### config.mk
export PLATFORM = ihp-sg13g2
export DESIGN_NAME = spi_flash_rd_arb
export DESIGN_NICKNAME = d
export VERILOG_FILES = /design/src/rtl/spi_flash_rd_arb.sv
export SDC_FILE = /design/constraint.sdc
export NUM_CORES = 1
export LEC_CHECK = 0
export BUFFER_PORTS_ARGS = -buffer_cell sg13g2_buf_2
export CORE_MARGIN = 25
export CORE_UTILIZATION = 50
export CTS_CLUSTER_DIAMETER = 30
export DETAILED_ROUTE_END_ITERATION = 8
export PLACE_DENSITY = 0.74
export SLEW_MARGIN = 20
export SYNTH_ARGS = -nofsm -noshare
export SYNTH_HDL_FRONTEND = slang
export SYNTH_SLANG_ARGS = --single-unit
### constraint.sdc
create_clock -name clk -period 4.6 [get_ports clk]
set_input_delay 0.69 -clock clk [delete_from_list [all_inputs] [get_ports clk]]
set_output_delay 0.69 -clock clk [all_outputs]
set_load 0.01 [all_outputs]
### src/rtl/spi_flash_rd_arb.sv
// Two-requester round-robin SPI flash byte reader (mode 0, READ 0x03).
// Define SPI_FAST_READ_EN to issue FAST_READ 0x0B with 8 dummy clocks instead.
module spi_flash_rd_arb #(
  parameter int unsigned CLK_DIV = 2,
  parameter int unsigned CS_IDLE = 4
) (
  input  logic        clk,
  input  logic        rst,
  input  logic        req0,
  input  logic [23:0] addr0,
  output logic        done0,
  input  logic        req1,
  input  logic [23:0] addr1,
  output logic        done1,
  output logic [7:0]  rdata,
  output logic        busy,
  output logic        spi_csb,
  output logic        spi_sck,
  output logic        spi_mosi,
  input  logic        spi_miso
);

  localparam int unsigned DIV_W  = (CLK_DIV > 1) ? $clog2(CLK_DIV) : 1;
  localparam int unsigned IDLE_W = $clog2(CS_IDLE + 1);
`ifdef SPI_FAST_READ_EN
  localparam logic [7:0]  CMD   = 8'h0B;
  localparam int unsigned NBITS = 48;
`else
  localparam logic [7:0]  CMD   = 8'h03;
  localparam int unsigned NBITS = 40;
`endif
  localparam logic [DIV_W-1:0]  DIV_LAST  = DIV_W'(CLK_DIV - 1);
  localparam logic [5:0]        BIT_LAST  = 6'(NBITS);
  localparam logic [IDLE_W-1:0] IDLE_LOAD = IDLE_W'(CS_IDLE);

  typedef enum logic [2:0] {
    S_IDLE,
    S_GRANT,
    S_SHIFT,
    S_CS_HOLD,
    S_DONE
  } state_t;

  state_t             state;
  logic [31:0]        sr;
  logic [7:0]         rx;
  logic [DIV_W-1:0]   div_cnt;
  logic [5:0]         bit_cnt;
  logic [IDLE_W-1:0]  idle_cnt;
  logic               last_grant;
  logic               gid;
  logic               win_c;

  // Round-robin: a lone requester wins; on contention the one not served last.
  assign win_c = (req0 && req1) ? ~last_grant : req1;

  always_ff @(posedge clk or posedge rst) begin
    if (rst) begin
      state      <= S_IDLE;
      sr         <= '0;
      rx         <= '0;
      div_cnt    <= '0;
      bit_cnt    <= '0;
      idle_cnt   <= '0;
      last_grant <= 1'b1;
      gid        <= 1'b0;
      done0      <= 1'b0;
      done1      <= 1'b0;
      rdata      <= '0;
      busy       <= 1'b0;
      spi_csb    <= 1'b1;
      spi_sck    <= 1'b0;
      spi_mosi   <= 1'b0;
    end else begin
      done0 <= 1'b0;
      done1 <= 1'b0;
      if (idle_cnt != '0) idle_cnt <= idle_cnt - IDLE_W'(1);

      unique case (state)
        S_IDLE: begin
          if (idle_cnt == '0 && (req0 || req1)) begin
            gid        <= win_c;
            last_grant <= win_c;
            sr         <= {CMD, win_c ? addr1 : addr0};
            busy       <= 1'b1;
            state      <= S_GRANT;
          end
        end

        S_GRANT: begin
          spi_csb  <= 1'b0;
          spi_mosi <= sr[31];
          div_cnt  <= '0;
          bit_cnt  <= '0;
          state    <= S_SHIFT;
        end

        // Low half first; sample MISO on rise, advance MOSI on fall.
        S_SHIFT: begin
          if (div_cnt == DIV_LAST) begin
            div_cnt <= '0;
            if (!spi_sck) begin
              spi_sck <= 1'b1;
              rx      <= {rx[6:0], spi_miso};
              bit_cnt <= bit_cnt + 6'd1;
            end else begin
              spi_sck <= 1'b0;
              if (bit_cnt == BIT_LAST) begin
                spi_mosi <= 1'b0;
                state    <= S_CS_HOLD;
              end else begin
                spi_mosi <= sr[30];
                sr       <= {sr[30:0], 1'b0};
              end
            end
          end else begin
            div_cnt <= div_cnt + DIV_W'(1);
          end
        end

        S_CS_HOLD: begin
          if (div_cnt == DIV_LAST) begin
            div_cnt  <= '0;
            spi_csb  <= 1'b1;
            idle_cnt <= IDLE_LOAD;
            rdata    <= rx;
            done0    <= ~gid;
            done1    <= gid;
            state    <= S_DONE;
          end else begin
            div_cnt <= div_cnt + DIV_W'(1);
          end
        end

        S_DONE: begin
          busy  <= 1'b0;
          state <= S_IDLE;
        end

        default: state <= S_IDLE;
      endcase
    end
  end

endmodule

# Word-level counts from Yosys, hierarchy flattened
# Index checks and enable logic that the tools add are counted.
dict set report classes {
  addsub 3
  n_eq_ne 12
  muxes 34
  n_bitwise 3
  reduce_logical 22
}
# op count
set ops {}
lappend ops {{$mux 32} 4}
lappend ops {{$pmux 32 s2} 1}
lappend ops {{$mux 24} 1}
lappend ops {{$mux 3} 8}
lappend ops {{$ne 2x2->1 const B} 7}
lappend ops {{$mux 1} 12}
lappend ops {{$mux 6} 2}
lappend ops {{$pmux 3 s4} 1}
lappend ops {{$pmux 6 s2} 1}
lappend ops {{$reduce_and 2->1} 5}
lappend ops {{$reduce_and 5->1} 2}
lappend ops {{$reduce_bool 2->1} 5}
lappend ops {{$reduce_and 3->1} 3}
lappend ops {{$pmux 1 s2} 4}
lappend ops {{$add 6x1->6 const B} 1}
lappend ops {{$eq 3x2->1 const B} 2}
lappend ops {{$eq 6x6->1 const B} 1}
lappend ops {{$logic_not 3->1} 2}
lappend ops {{$eq 3x1->1 const B} 1}
lappend ops {{$eq 3x3->1 const B} 1}
lappend ops {{$not 1->1} 3}
lappend ops {{$reduce_bool 3->1} 1}
lappend ops {{$sub 3x1->3 const B} 1}
lappend ops {{$logic_and 1x1->1} 2}
lappend ops {{other kinds (3)} 3}
dict set report word_totals {
  reg_bits 69
  in_bits 53
  out_inout_bits 14
  wordCells 89
}

# Logic depth before layout (Yosys ltp)
# Gate-level depths: netlist of the first run.
dict set report logic_depth {
  ltp_word 5
  mapped_depth 9
}

# Worst setup path before layout of the first run
# OpenSTA, ideal clock, no wires.
dict set report synth_path {
  path_type {in2reg}
  start {input req0}
  end {register sr[1]}
  setup_time_ns 0.122
  t_arrival_ns 1.531
  t_required_ns 4.478
  slack_ns 2.948
  path_stages 7
  n_path_buf 2
  path_cell_list {nand2b_1 > and2_1 > buf_2 > buf_1 > mux2_1 > mux2_1 > mux2_1}
}
dict set report synth_between {
  elab_chain_cells 5
  elab_cells_between_ends 9
  cone_classes {1 x eq/ne; 4 x mux; 4 x reduce/logical}
}
# element line
set synth_rtl {}
lappend synth_rtl {{start, declared} 9} ;# input logic req0,
lappend synth_rtl {{$logic_and 1x1->1} 55} ;# assign win_c = (req0 && req1) ? ~last_grant : req1;
lappend synth_rtl {{$mux 1} 55}
lappend synth_rtl {{$mux 24} 84} ;# sr <= {CMD, win_c ? addr1 : addr0};
lappend synth_rtl {{$mux 32} 81} ;# if (idle_cnt == '0 && (req0 || req1)) begin
lappend synth_rtl {{$pmux 32 s2} 79} ;# unique case (state)
lappend synth_rtl {{end signal, assigned} 84}
lappend synth_rtl {{end signal, assigned} 113} ;# sr <= {sr[30:0], 1'b0};
lappend synth_rtl {{end, declared} 45} ;# logic [31:0] sr;
# Several ways; a longest one is shown, not always the timed one. The select of a mux whose other input is x is not followed.
# A chain may end at the register's enable or synchronous reset.

# Final worst setup path of the first run
dict set report layout_path {
  start {register state[2]}
  end {register sr[11]}
}
dict set report layout_between {
  elab_chain_cells 3
  elab_cells_between_ends 9
  cone_classes {5 x eq/ne; 1 x mux; 3 x reduce/logical}
}
# element line
set layout_rtl {}
lappend layout_rtl {{start, declared} 44} ;# state_t state;
lappend layout_rtl {{start signal, assigned} 59} ;# state <= S_IDLE;
lappend layout_rtl {{start signal, assigned} 86} ;# state <= S_GRANT;
lappend layout_rtl {{start signal, assigned} 95} ;# state <= S_SHIFT;
lappend layout_rtl {{$eq 3x2->1 / $logic_not 3->1 (equally long branches)} 79}
lappend layout_rtl {{$ne 2x2->1 (no source line) / $reduce_bool 2->1 (equally long branches)} --}
lappend layout_rtl {{$reduce_and 5->1 (no source line)} --}
# Several ways; a longest one is shown, not always the timed one.

==> qor.yml, run 1 <==
status: "finished with violations"
violations: "max-fanout violations"
max-slew-margin-rel: 0.898
cts.sinks: 69
min_to: "done0"
p_per_area_nw_per_um2: 179
ys_ff_latch: 69
yosysWarnings: 1
drive_gt1_frac: 0.219
area_growth_pct: 17.6
core_area_sq_um: 11600
ios: 67
ys_types: 27
n_tap_cell: 0
rsz0062_at_grt: "no"
clock_skew_ns: 0.00368
cts_tree: "built"
fin_util: 0.618
synth_nets: 336
worst_slack_ns: 2.68
wl_per_cell_microns: 26.1
dp.final_hpwl_microns: 7960
fanout_violations: 1
clock_latency_ns: 0.33
critPathKind: "flop to flop"
final_common_cell: "mux2_1"
grt_pass1_wl_microns: 15900
p_int_mw: 1.10
holdPathStages: 1
p_seq_frac: 0.627
cp_cell_sequence: "or2_1 > or2_1 > buf_1 > buf_1 > buf_1 > buf_1 > mux2_1 > mux2_1"
yosys.area.top_type: "dfrbpq_1"
fmax_mhz: 520
place_congestion: 0.493
min_period_over_period: 0.418
setup_violations: 0
crit_slowest_cell: "dfrbpq_1"
path_max_fanout: 8
critPathMaxStageDelay_ns: 0.26
start_kind: "flop"
dr_total_vias: 2262
slew_violations: 0
drt-total-wl_microns: 10100
hold_buffers: 0
die-area_sq_um: 25800
r2r_slack_ns: 2.68
avgSynthCellArea_sq_um: 21.6
num_rows: 28
tns_ns: 0
rr_startpoint: "state[2]"
swShare: 0.145
drt_iter0_drc: 131
clock_path_buffers: 2
n_antenna_cell: 0
die_x_microns: 161
pwr-share-comb: 0.036
start_util: 0.526
grt_antenna_before_repair: 0
tightest_slew_ns: 0.257
min_from: "gid"
arrival_ns: 2.14
hold_viol: 0
postCtsSetupBuffers: 0
synth-seq-area-share: 0.553
cts.clk_slew.worst_paths_ns: 0.03
p_switching_uw: 187
worstSetupEndpointType: "flop"
place_ws_ns: 2.62
cp_data_required_time_ns: 4.81
reg2reg_to: "sr[11]"
numCtsBuffers: 17
first_global_vias: 2494
track_usage: 0.0546
ys_top_cells_by_area: "dfrbpq_1, mux2_1, nand2_1, o21ai_1, nor2_1"
htreeDepth: 4
reg2reg_depth: 8
cts_resized: 0
antenna_left: 0
cp_common_cell: "buf_1"
ir_drop_v: 0.00149
netlist.area_leader.share: 0.553
syn_inst: 283
dieHeight_microns: 161
cts_root_buf: "buf_4"
via_per_inst: 5.83
grt_max_degree: 17
layout.nets: 432
leakage_nw: 324
synth_area_sq_um: 6120
overflow: 0
drv_cap: 0
final.min_clock_period_ns: 1.92
layout_common_cells: "mux2_1, dfrbpq_1, buf_2"
first_pass_iters: 4
hp-class: "flop to flop"
port_buffers: 66
clockPowerShare: 0.337
drcViolationCount: 0
power groups by stage:
| stage | clock, mW | sequential (mW) | combinational (mW) |
|---|---|---|---|
| floorplan | 0 | 0.817 | 0.0263 |
| global placement | 0 | 0.816 | 0.0464 |
| detailed placement | 0 | 0.817 | 0.0472 |
| CTS | 0.443 | 0.808 | 0.0474 |
| global route | 0.469 | 0.808 | 0.0512 |
| finish | 0.434 | 0.809 | 0.0468 |
sequential cells by signal, summed over array words and instances, names as in the netlist:
| name | count |
|---|---|
| bit_cnt | 6 |
| last_grant | 1 |
| gid | 1 |
| sr | 32 |
| state | 3 |
| div_cnt | 1 |
| spi_csb | 1 |
| done1 | 1 |
| done0 | 1 |
| idle_cnt | 3 |
| spi_sck | 1 |
| rx | 8 |
| spi_mosi | 1 |
| busy | 1 |
| rdata | 8 |
cell usage after synthesis:
library cell   n
a21o_1         2
a21oi_1       10
a21oi_2        1
a221oi_1       1
a22oi_1        2
and2_1         4
buf_1          6
buf_2          5
buf_4          4
buf_8          1
dfrbpq_1      69
inv_1          8
mux2_1        88
nand2_1       21
nand2b_1       7
nand3_1        2
nand3b_1       1
nor2_1        16
nor2b_1        2
nor3_1         6
nor4_1         2
nor4_2         1
o21ai_1       13
or2_1          6
or3_1          1
or4_1          1
xnor2_1        3
per-stage QoR:
stage                     instances  power (mW)  area, sq um  hold WS [ns]
after floorplan                 283       0.843         6120         0.237
after global placement          360       0.863         6740         0.254
after detailed placement        360       0.864         6740         0.263
after CTS                       388        1.30         7190         0.279
after global routing            388        1.33         7190         0.291
final                           388        1.29         7190         0.275
critical path, delay by kind of cell, from the launching register on:
kind	cells	cell delay (ns)
flops	1	0.26
simple gates	2	0.30
mux	2	0.32
buf+inv	4	0.92
per-layer routing:
| layer | wire length (microns) | share of wire | global-route usage |
|---|---|---|---|
| Metal5 | 0 | 0 | 0 |
| Metal2 | 5900 | 0.58 | 0.142 |
| Metal3 | 4120 | 0.41 | 0.0830 |
| Metal4 | 117 | 0.012 | 0 |
worst max path at each step:
stage	start	to
6_report	state[2]	sr[11]
5_1_grt	state[2]	sr[9]
3_5_place_dp	req0	sr[1]
4_1_cts	state[2]	sr[13]
3_3_place_gp	rst	rdata[7]
2_1_floorplan	rst	bit_cnt[0]
final cells by class:
class	count	area (sq um)
repair buffers	93	795
clock inverters	11	59.9
inverters	8	43.5
fillers	585	4440
clock buffers	17	392
flip-flops and latches	69	3380
multi-input cells	190	2520
cells by family after synthesis:
kind of cell           count (synthesis)  synth area share
multiplexers                          88             0.261
AND/OR/NAND/NOR                       70            0.0976
flip-flops                            69             0.553
AO/OA/AOI/OAI                         29            0.0466
buffers and inverters                 24            0.0350
XOR/XNOR                               3           0.00712
No activity file was read; power rests on OpenSTA's default activity.
==> inputs of run 2 (changes only) <==
--- a/config.mk
+++ b/config.mk
@@ -10,7 +10,7 @@
 export CORE_UTILIZATION = 50
 export CTS_CLUSTER_DIAMETER = 30
 export DETAILED_ROUTE_END_ITERATION = 8
-export PLACE_DENSITY = 0.74
+export PLACE_DENSITY = 0.77
 export SLEW_MARGIN = 20
 export SYNTH_ARGS = -nofsm -noshare
 export SYNTH_HDL_FRONTEND = slang
==> constraint.sdc (replaced) <==
create_clock -name clk -period 1.7 [get_ports clk]
set_input_delay 0.255 -clock clk [delete_from_list [all_inputs] [get_ports clk]]
set_output_delay 0.255 -clock clk [all_outputs]
set_load 0.01 [all_outputs]
==> run 2 against run 1 <==
  * The run still ends with max-fanout violations unresolved
  * Design area rose by 0.68%
  * Die area did not move
  * Sequential share of layout area fell by 0.32 points
  * Count of clock-buffer cells in the layout did not move
  * Critical path type unchanged
  * Largest cell class unchanged
  * Largest power group unchanged
  * Routed wire length rose by 1.9%
  * Core utilization rose by 0.42 points
==> qor.yml, run 2 (synthesis results as in run 1) <==
dp.final_hpwl_microns: 8180  # was 7960 microns
min_period_over_period: 0.791  # was 0.418
grt_pass1_wl_microns: 16600  # was 15900 microns
rsz0062_at_grt: "no"  # unchanged
ios: 67  # unchanged
port_buffers: 66  # unchanged
htreeDepth: 4  # unchanged
place_ws_ns: 0.334  # was 2.62 ns
place_congestion: 0.494  # was 0.493
drt_iter0_drc: 123  # was 131
track_usage: 0.0574  # was 0.0546
largest_reg_flops: 32  # unchanged
n_antenna_cell: 0  # unchanged
clock_path_buffers: 2  # unchanged
dr_total_vias: 2339  # was 2262
dieHeight_microns: 161  # unchanged
drt-total-wl_microns: 10300  # was 10100 microns
layout.nets: 436  # was 432
violations: "max-fanout violations"  # unchanged
postCtsSetupBuffers: 0  # unchanged
tightest_slew_ns: 0.250  # was 0.257 ns
leakage_nw: 321  # was 324 nW
worst_slack_ns: 0.356  # was 2.68 ns
top_register: "sr"  # unchanged
n_tap_cell: 0  # unchanged
clock_latency_ns: 0.33  # about the same
overflow: 0  # unchanged
worstSetupEndpointType: "flop"  # unchanged
power_mw: 3.49  # was 1.29 mW
start_util: 0.526  # unchanged
cts_tree: "built"  # unchanged
die_x_microns: 161  # unchanged
final.min_clock_period_ns: 1.34  # was 1.92 ns
rr_startpoint: "state[2]"  # unchanged
final_common_cell: "mux2_1"  # unchanged
area_growth_pct: 18.4  # was 17.6%
hold_viol: 0  # unchanged
cp-startpoint: "state[2]"  # unchanged
fanout_violations: 1  # unchanged
cts.sinks: 69  # unchanged
grt_antenna_before_repair: 0  # unchanged
path_max_fanout: 8  # unchanged
cp_data_required_time_ns: 1.90  # was 4.81 ns
cts_resized: 0  # unchanged
num_rows: 28  # unchanged
die-area_sq_um: 25800  # unchanged
ir_drop_v: 0.0111  # was 0.00149 V
numCtsBuffers: 17  # unchanged
largestRegisters: "sr: 32 flops, rdata: 8 flops, rx: 8 flops"  # unchanged
hp-class: "input port to flop"  # was flop to flop
cts_root_buf: "buf_4"  # unchanged
start_kind: "flop"  # unchanged
status: "finished with violations"  # unchanged
arrival_ns: 1.54  # was 2.14 ns
critPathKind: "flop to flop"  # unchanged
max-slew-margin-rel: 0.900  # was 0.898
first_pass_iters: 4  # unchanged
p_per_area_nw_per_um2: 482  # was 179 nW/um^2
wl_per_cell_microns: 26.4  # was 26.1 microns
via_per_inst: 5.97  # was 5.83
slew_violations: 0  # unchanged
hold_buffers: 0  # unchanged
min_from: "spi_miso"  # was gid
antenna_left: 0  # unchanged
clock_skew_ns: 0.00467  # was 0.00368 ns
core_area_sq_um: 11600  # unchanged
drv_cap: 0  # unchanged
layout_common_cells: "mux2_1, dfrbpq_1, buf_2"  # unchanged
grt_max_degree: 17  # unchanged
drcViolationCount: 0  # unchanged
tns_ns: 0  # unchanged
fin_hold_ws_ns: 0.112  # was 0.275 ns
first_global_vias: 2508  # was 2494
drive_gt1_frac: 0.224  # was 0.219
cts.clk_slew.worst_paths_ns: 0.03  # about the same
fmax_mhz: 744  # was 520 MHz
setup_violations: 0  # unchanged
-- run 2: cell count changes in the layout (fill, tap and decap cells not counted) --
cell	previous run	this run
buf_8	16	17
buf_1	27	28
buf_2	66	68
-- run 2: cell type report --
class	instances	area (sq um)
fillers	577	4390
repair buffers	97	844
flip-flops and latches	69	3380
multi-input cells	190	2520
inverters	8	43.5
clock inverters	11	59.9
clock buffers	17	392
-- run 2: metrics by stage --
stage / cells / utilization / instance area [sq um]
after floorplan: 283 / - / 6120
after global placement: 364 / 0.584 / 6790
after detailed placement: 364 / 0.584 / 6790
after CTS: 392 / 0.622 / 7240
after global routing: 392 / 0.622 / 7240
final: 392 / 0.622 / 7240
-- run 2: metal layers --
metal | GRT usage | up-vias | wire length, microns | part of all wire
Metal5 | 0 | - | 0 | 0
Metal4 | 0.000522 | 0 | 153 | 0.015
Metal3 | 0.0822 | 34 | 4030 | 0.39
Metal2 | 0.156 | 1052 | 6150 | 0.59
Metal1 | - | 1253 | - | -
-- run 2: final timing paths --
| check | endpoint | slack (ns) | cells after the start |
|---|---|---|---|
| min in group asynchronous | sr[26] | 0.26 | 2 |
| max in group asynchronous | sr[4] | 1.02 | 5 |
| setup reg to reg | sr[25] | 0.36 | 6 |
| hold / removal | rx[0] | 0.11 | 2 |
| setup / recovery | sr[25] | 0.36 | 6 |
| hold reg to reg | done0 | 0.28 | 1 |
-- run 2: critical path: stages (launching register included) --
cell and delay, ns:
dfrbpq_1 0.21, or2_1 0.20, nor4_2 0.25, a21oi_2 0.12, buf_1 0.21, nor3_1 0.15
a21oi_1 0.07
-- run 2: power by group --
part | internal (mW) | total, mW | switching (mW)
clock network | 0.727 | 1.17 | 0.442
logic | 0.0772 | 0.131 | 0.0538
registers | 2.18 | 2.19 | 0.00590
==> inputs of run 3 (changes only) <==
--- a/config.mk
+++ b/config.mk
@@ -5,12 +5,13 @@
 export SDC_FILE = /design/constraint.sdc
 export NUM_CORES = 1
 export LEC_CHECK = 0
+export ABC_AREA = 1
 export BUFFER_PORTS_ARGS = -buffer_cell sg13g2_buf_2
 export CORE_MARGIN = 25
 export CORE_UTILIZATION = 50
 export CTS_CLUSTER_DIAMETER = 30
 export DETAILED_ROUTE_END_ITERATION = 8
-export PLACE_DENSITY = 0.77
+export PLACE_DENSITY = 0.76
 export SLEW_MARGIN = 20
 export SYNTH_ARGS = -nofsm -noshare
 export SYNTH_HDL_FRONTEND = slang
==> constraint.sdc (replaced) <==
create_clock -name clk -period 1.15 [get_ports clk]
set_input_delay 0.1725 -clock clk [delete_from_list [all_inputs] [get_ports clk]]
set_output_delay 0.1725 -clock clk [all_outputs]
set_load 0.01 [all_outputs]
==> run 3 against run 2 <==
  * The run still ends with max-fanout violations unresolved
  * Hold slack lost 0.075 ns
  * Flip-flop and latch count is the same
  * Non-clock buffer count is 37 higher
  * Total power up 140%
  * Largest power group unchanged
  * Sequential power increased by 120%
  * Clock power grew 49%
  * Final cell count increased by 58%
  * Clock skew barely moved
  * Sequential share of layout area decreased by 4.8 points
  * Via count grew 45%
==> qor.yml, run 3 <==
power_mw: 8.54  # was 3.49 mW
hp-class: "input port to flop"  # unchanged
n_antenna_cell: 0  # unchanged
violations: "max-fanout violations"  # unchanged
overflow: 0  # unchanged
area_growth_pct: 20.4  # was 18.4%
final_common_cell: "nand2_1"  # was mux2_1
netlist.area_leader.share: 0.504  # was 0.553
numCtsBuffers: 17  # unchanged
htreeDepth: 4  # unchanged
min_period_over_period: 0.963  # was 0.791
place_ws_ns: 0.0181  # was 0.334 ns
cts.sinks: 69  # unchanged
die_x_microns: 166  # was 161 microns
ys_types: 20  # was 27
synth-seq-area-share: 0.504  # was 0.553
holdPathStages: 3  # was 2
clock_path_buffers: 2  # unchanged
drt_iter0_drc: 210  # was 123
fmax_mhz: 903  # was 744 MHz
tightest_slew_ns: 0.190  # was 0.250 ns
reg2reg_depth: 7  # was 6
path_max_fanout: 5  # was 8
drive_gt1_frac: 0.184  # was 0.224
first_pass_iters: 4  # unchanged
dp_cells: 586  # was 364
n_tap_cell: 0  # unchanged
wl_per_cell_microns: 20.9  # was 26.4 microns
multi_input_area_sq_um: 2770  # was 2520 sq um
dp.final_hpwl_microns: 10200  # was 8180 microns
ys_ff_latch: 69  # unchanged
wl_metal2_microns: 6690  # was 6150 microns
yosys.area.top_type: "dfrbpq_1"  # unchanged
yosysMostFrequentCell: "nand2_1"  # was mux2_1
ios: 67  # unchanged
synth-simple-area-share: 0.361  # was 0.0976
critPathKind: "flop to flop"  # unchanged
metal3_wirelength_microns: 5920  # was 4030 microns
dr_total_vias: 3396  # was 2339
synth_comb_area_leader: "simple AND/OR/NAND/NOR gates"  # was multiplexers
arrival_ns: 1.32  # was 1.54 ns
top_register: "sr"  # unchanged
p_per_area_nw_per_um2: 1060  # was 482 nW/um^2
start_kind: "flop"  # unchanged
cp_data_required_time_ns: 1.36  # was 1.90 ns
cp-startpoint: "bit_cnt[0]"  # was state[2]
cts_root_buf: "buf_4"  # unchanged
place_congestion: 0.526  # was 0.494
syn_inst: 485  # was 283
fillers: 722  # was 577
track_usage: 0.0648  # was 0.0574
core_area_sq_um: 13100  # was 11600 sq um
hold_viol: 0  # unchanged
num_rows: 30  # was 28
antenna_left: 0  # unchanged
clock_latency_ns: 0.33  # about the same
avgSynthCellArea_sq_um: 13.8  # was 21.6 sq um
layout.nets: 663  # was 436
dieHeight_microns: 166  # was 161 microns
synth_xor_area_frac: 0  # was 0.00712
clock_skew_ns: 0.00434  # was 0.00467 ns
worst_slack_ns: 0.0430  # was 0.356 ns
grt_pass1_wl_microns: 20800  # was 16600 microns
slew_violations: 0  # unchanged
synth_area_sq_um: 6700  # was 6120 sq um
synth_nets: 538  # was 336
drv_cap: 0  # unchanged
die-area_sq_um: 27500  # was 25800 sq um
leakage_nw: 353  # was 321 nW
first_global_vias: 3462  # was 2508
rsz0062_at_grt: "yes"  # was no
via_per_inst: 5.49  # was 5.97
synth_compound_area_frac: 0.0498  # was 0.0466
fin_cells: 619  # was 392
grt_antenna_before_repair: 0  # unchanged
cts.clk_slew.worst_paths_ns: 0.03  # about the same
max-slew-margin-rel: 0.924  # was 0.900
grt_max_degree: 17  # unchanged
start_util: 0.513  # was 0.526
layout_common_cells: "nand2_1, nand3_1, buf_2"  # was mux2_1, dfrbpq_1, buf_2
fanout_violations: 1  # unchanged
setup_violations: 0  # unchanged
final.min_clock_period_ns: 1.11  # was 1.34 ns
ys_top_cells_by_area: "dfrbpq_1, nand2_1, nand3_1, inv_1, nand2b_1"  # was dfrbpq_1, mux2_1, nand2_1, o21ai_1, nor2_1
rr_startpoint: "bit_cnt[0]"  # was state[2]
ir_drop_v: 0.0188  # was 0.0111 V
worstSetupEndpointType: "flop"  # unchanged
drt-total-wl_microns: 12900  # was 10300 microns
layout.area.seq_sq_um: 3380  # unchanged
fin_hold_ws_ns: 0.0366  # was 0.112 ns
synth.area.mux_share: 0.00271  # was 0.261
hold_buffers: 0  # unchanged
port_buffers: 66  # unchanged
r2r_slack_ns: 0.04  # was 0.36 ns
cts_tree: "built"  # unchanged
ys_top_cells_by_count: "nand2_1, nand3_1, dfrbpq_1"  # was mux2_1, dfrbpq_1, nand2_1
dr_wl_metal4_microns: 300  # was 153 microns
fin_util: 0.618  # was 0.622
synth_top_flop_cell: "dfrbpq_1"  # unchanged
yosysWarnings: 1  # unchanged
largest_reg_flops: 32  # unchanged
min_from: "spi_miso"  # unchanged
largestRegisters: "sr: 32 flops, rdata: 8 flops, rx: 8 flops"  # unchanged
drcViolationCount: 0  # unchanged
status: "finished with violations"  # unchanged
-- run 3: cell types whose count changed in the layout (fill, tap and decap cells not counted), sizes merged, moves of 20 or more --
cell    before  now
nand3        2   87
inv         19   63
buf        114  151
mux2        88    1
nand2       21  153
nand2b       7   27
-- run 3: layer usage --
layer   share of wire  GRT usage
Metal5              0          0
Metal4          0.023   0.000958
Metal3           0.46      0.109
Metal2           0.52      0.154
-- run 3: cell type report --
class / instances / area share
flip-flops and latches: 69 / 0.419
multi-input cells: 336 / 0.344
repair buffers: 134 / 0.146
clock buffers: 17 / 0.0486
inverters: 52 / 0.0353
clock inverters: 11 / 0.00742
-- run 3: where the power goes --
| part | internal, mW | switching [mW] |
|---|---|---|
| logic | 0.902 | 1.13 |
| clock network | 1.08 | 0.662 |
| registers | 4.46 | 0.313 |
| total | 6.44 | 2.10 |
-- run 3: what timing repair did --
item                                    4_1_cts  5_1_grt
endpoints found under the setup margin        0       37
setup buffers                                 0        5
resized for setup                             0       18
-- run 3: final timing paths --
path / end
setup / recovery: sr[7]
hold / removal: rx[0]
setup reg to reg: sr[7]
hold reg to reg: idle_cnt[0]
max in group asynchronous: rdata[2]
min in group asynchronous: sr[12]
-- run 3: metrics by stage --
step           instance area, sq um  setup TNS, ns
2_1_floorplan                  6700              0
6_report                       8070              0
5_1_grt                        8070         -0.925
3_5_place_dp                   7530              0
3_3_place_gp                   7530              0
4_1_cts                        7990              0
-- run 3: worst max-delay path, stage by stage (launching register included) --
cell	delay [ns]
dfrbpq_1	0.20
nor2_1	0.09
nand3_1	0.14
nand3_1	0.11
buf_1	0.13
buf_1	0.15
nand3_1	0.11
nand2_1	0.06
-- run 3: logic make-up (layout without fill, tap and decap cells) --
kind of cell / count (synthesis) / after routing
compound gates: 36 / 36
flops: 69 / 69
simple gates: 299 / 299
mux: 1 / 1
buf+inv: 80 / 214
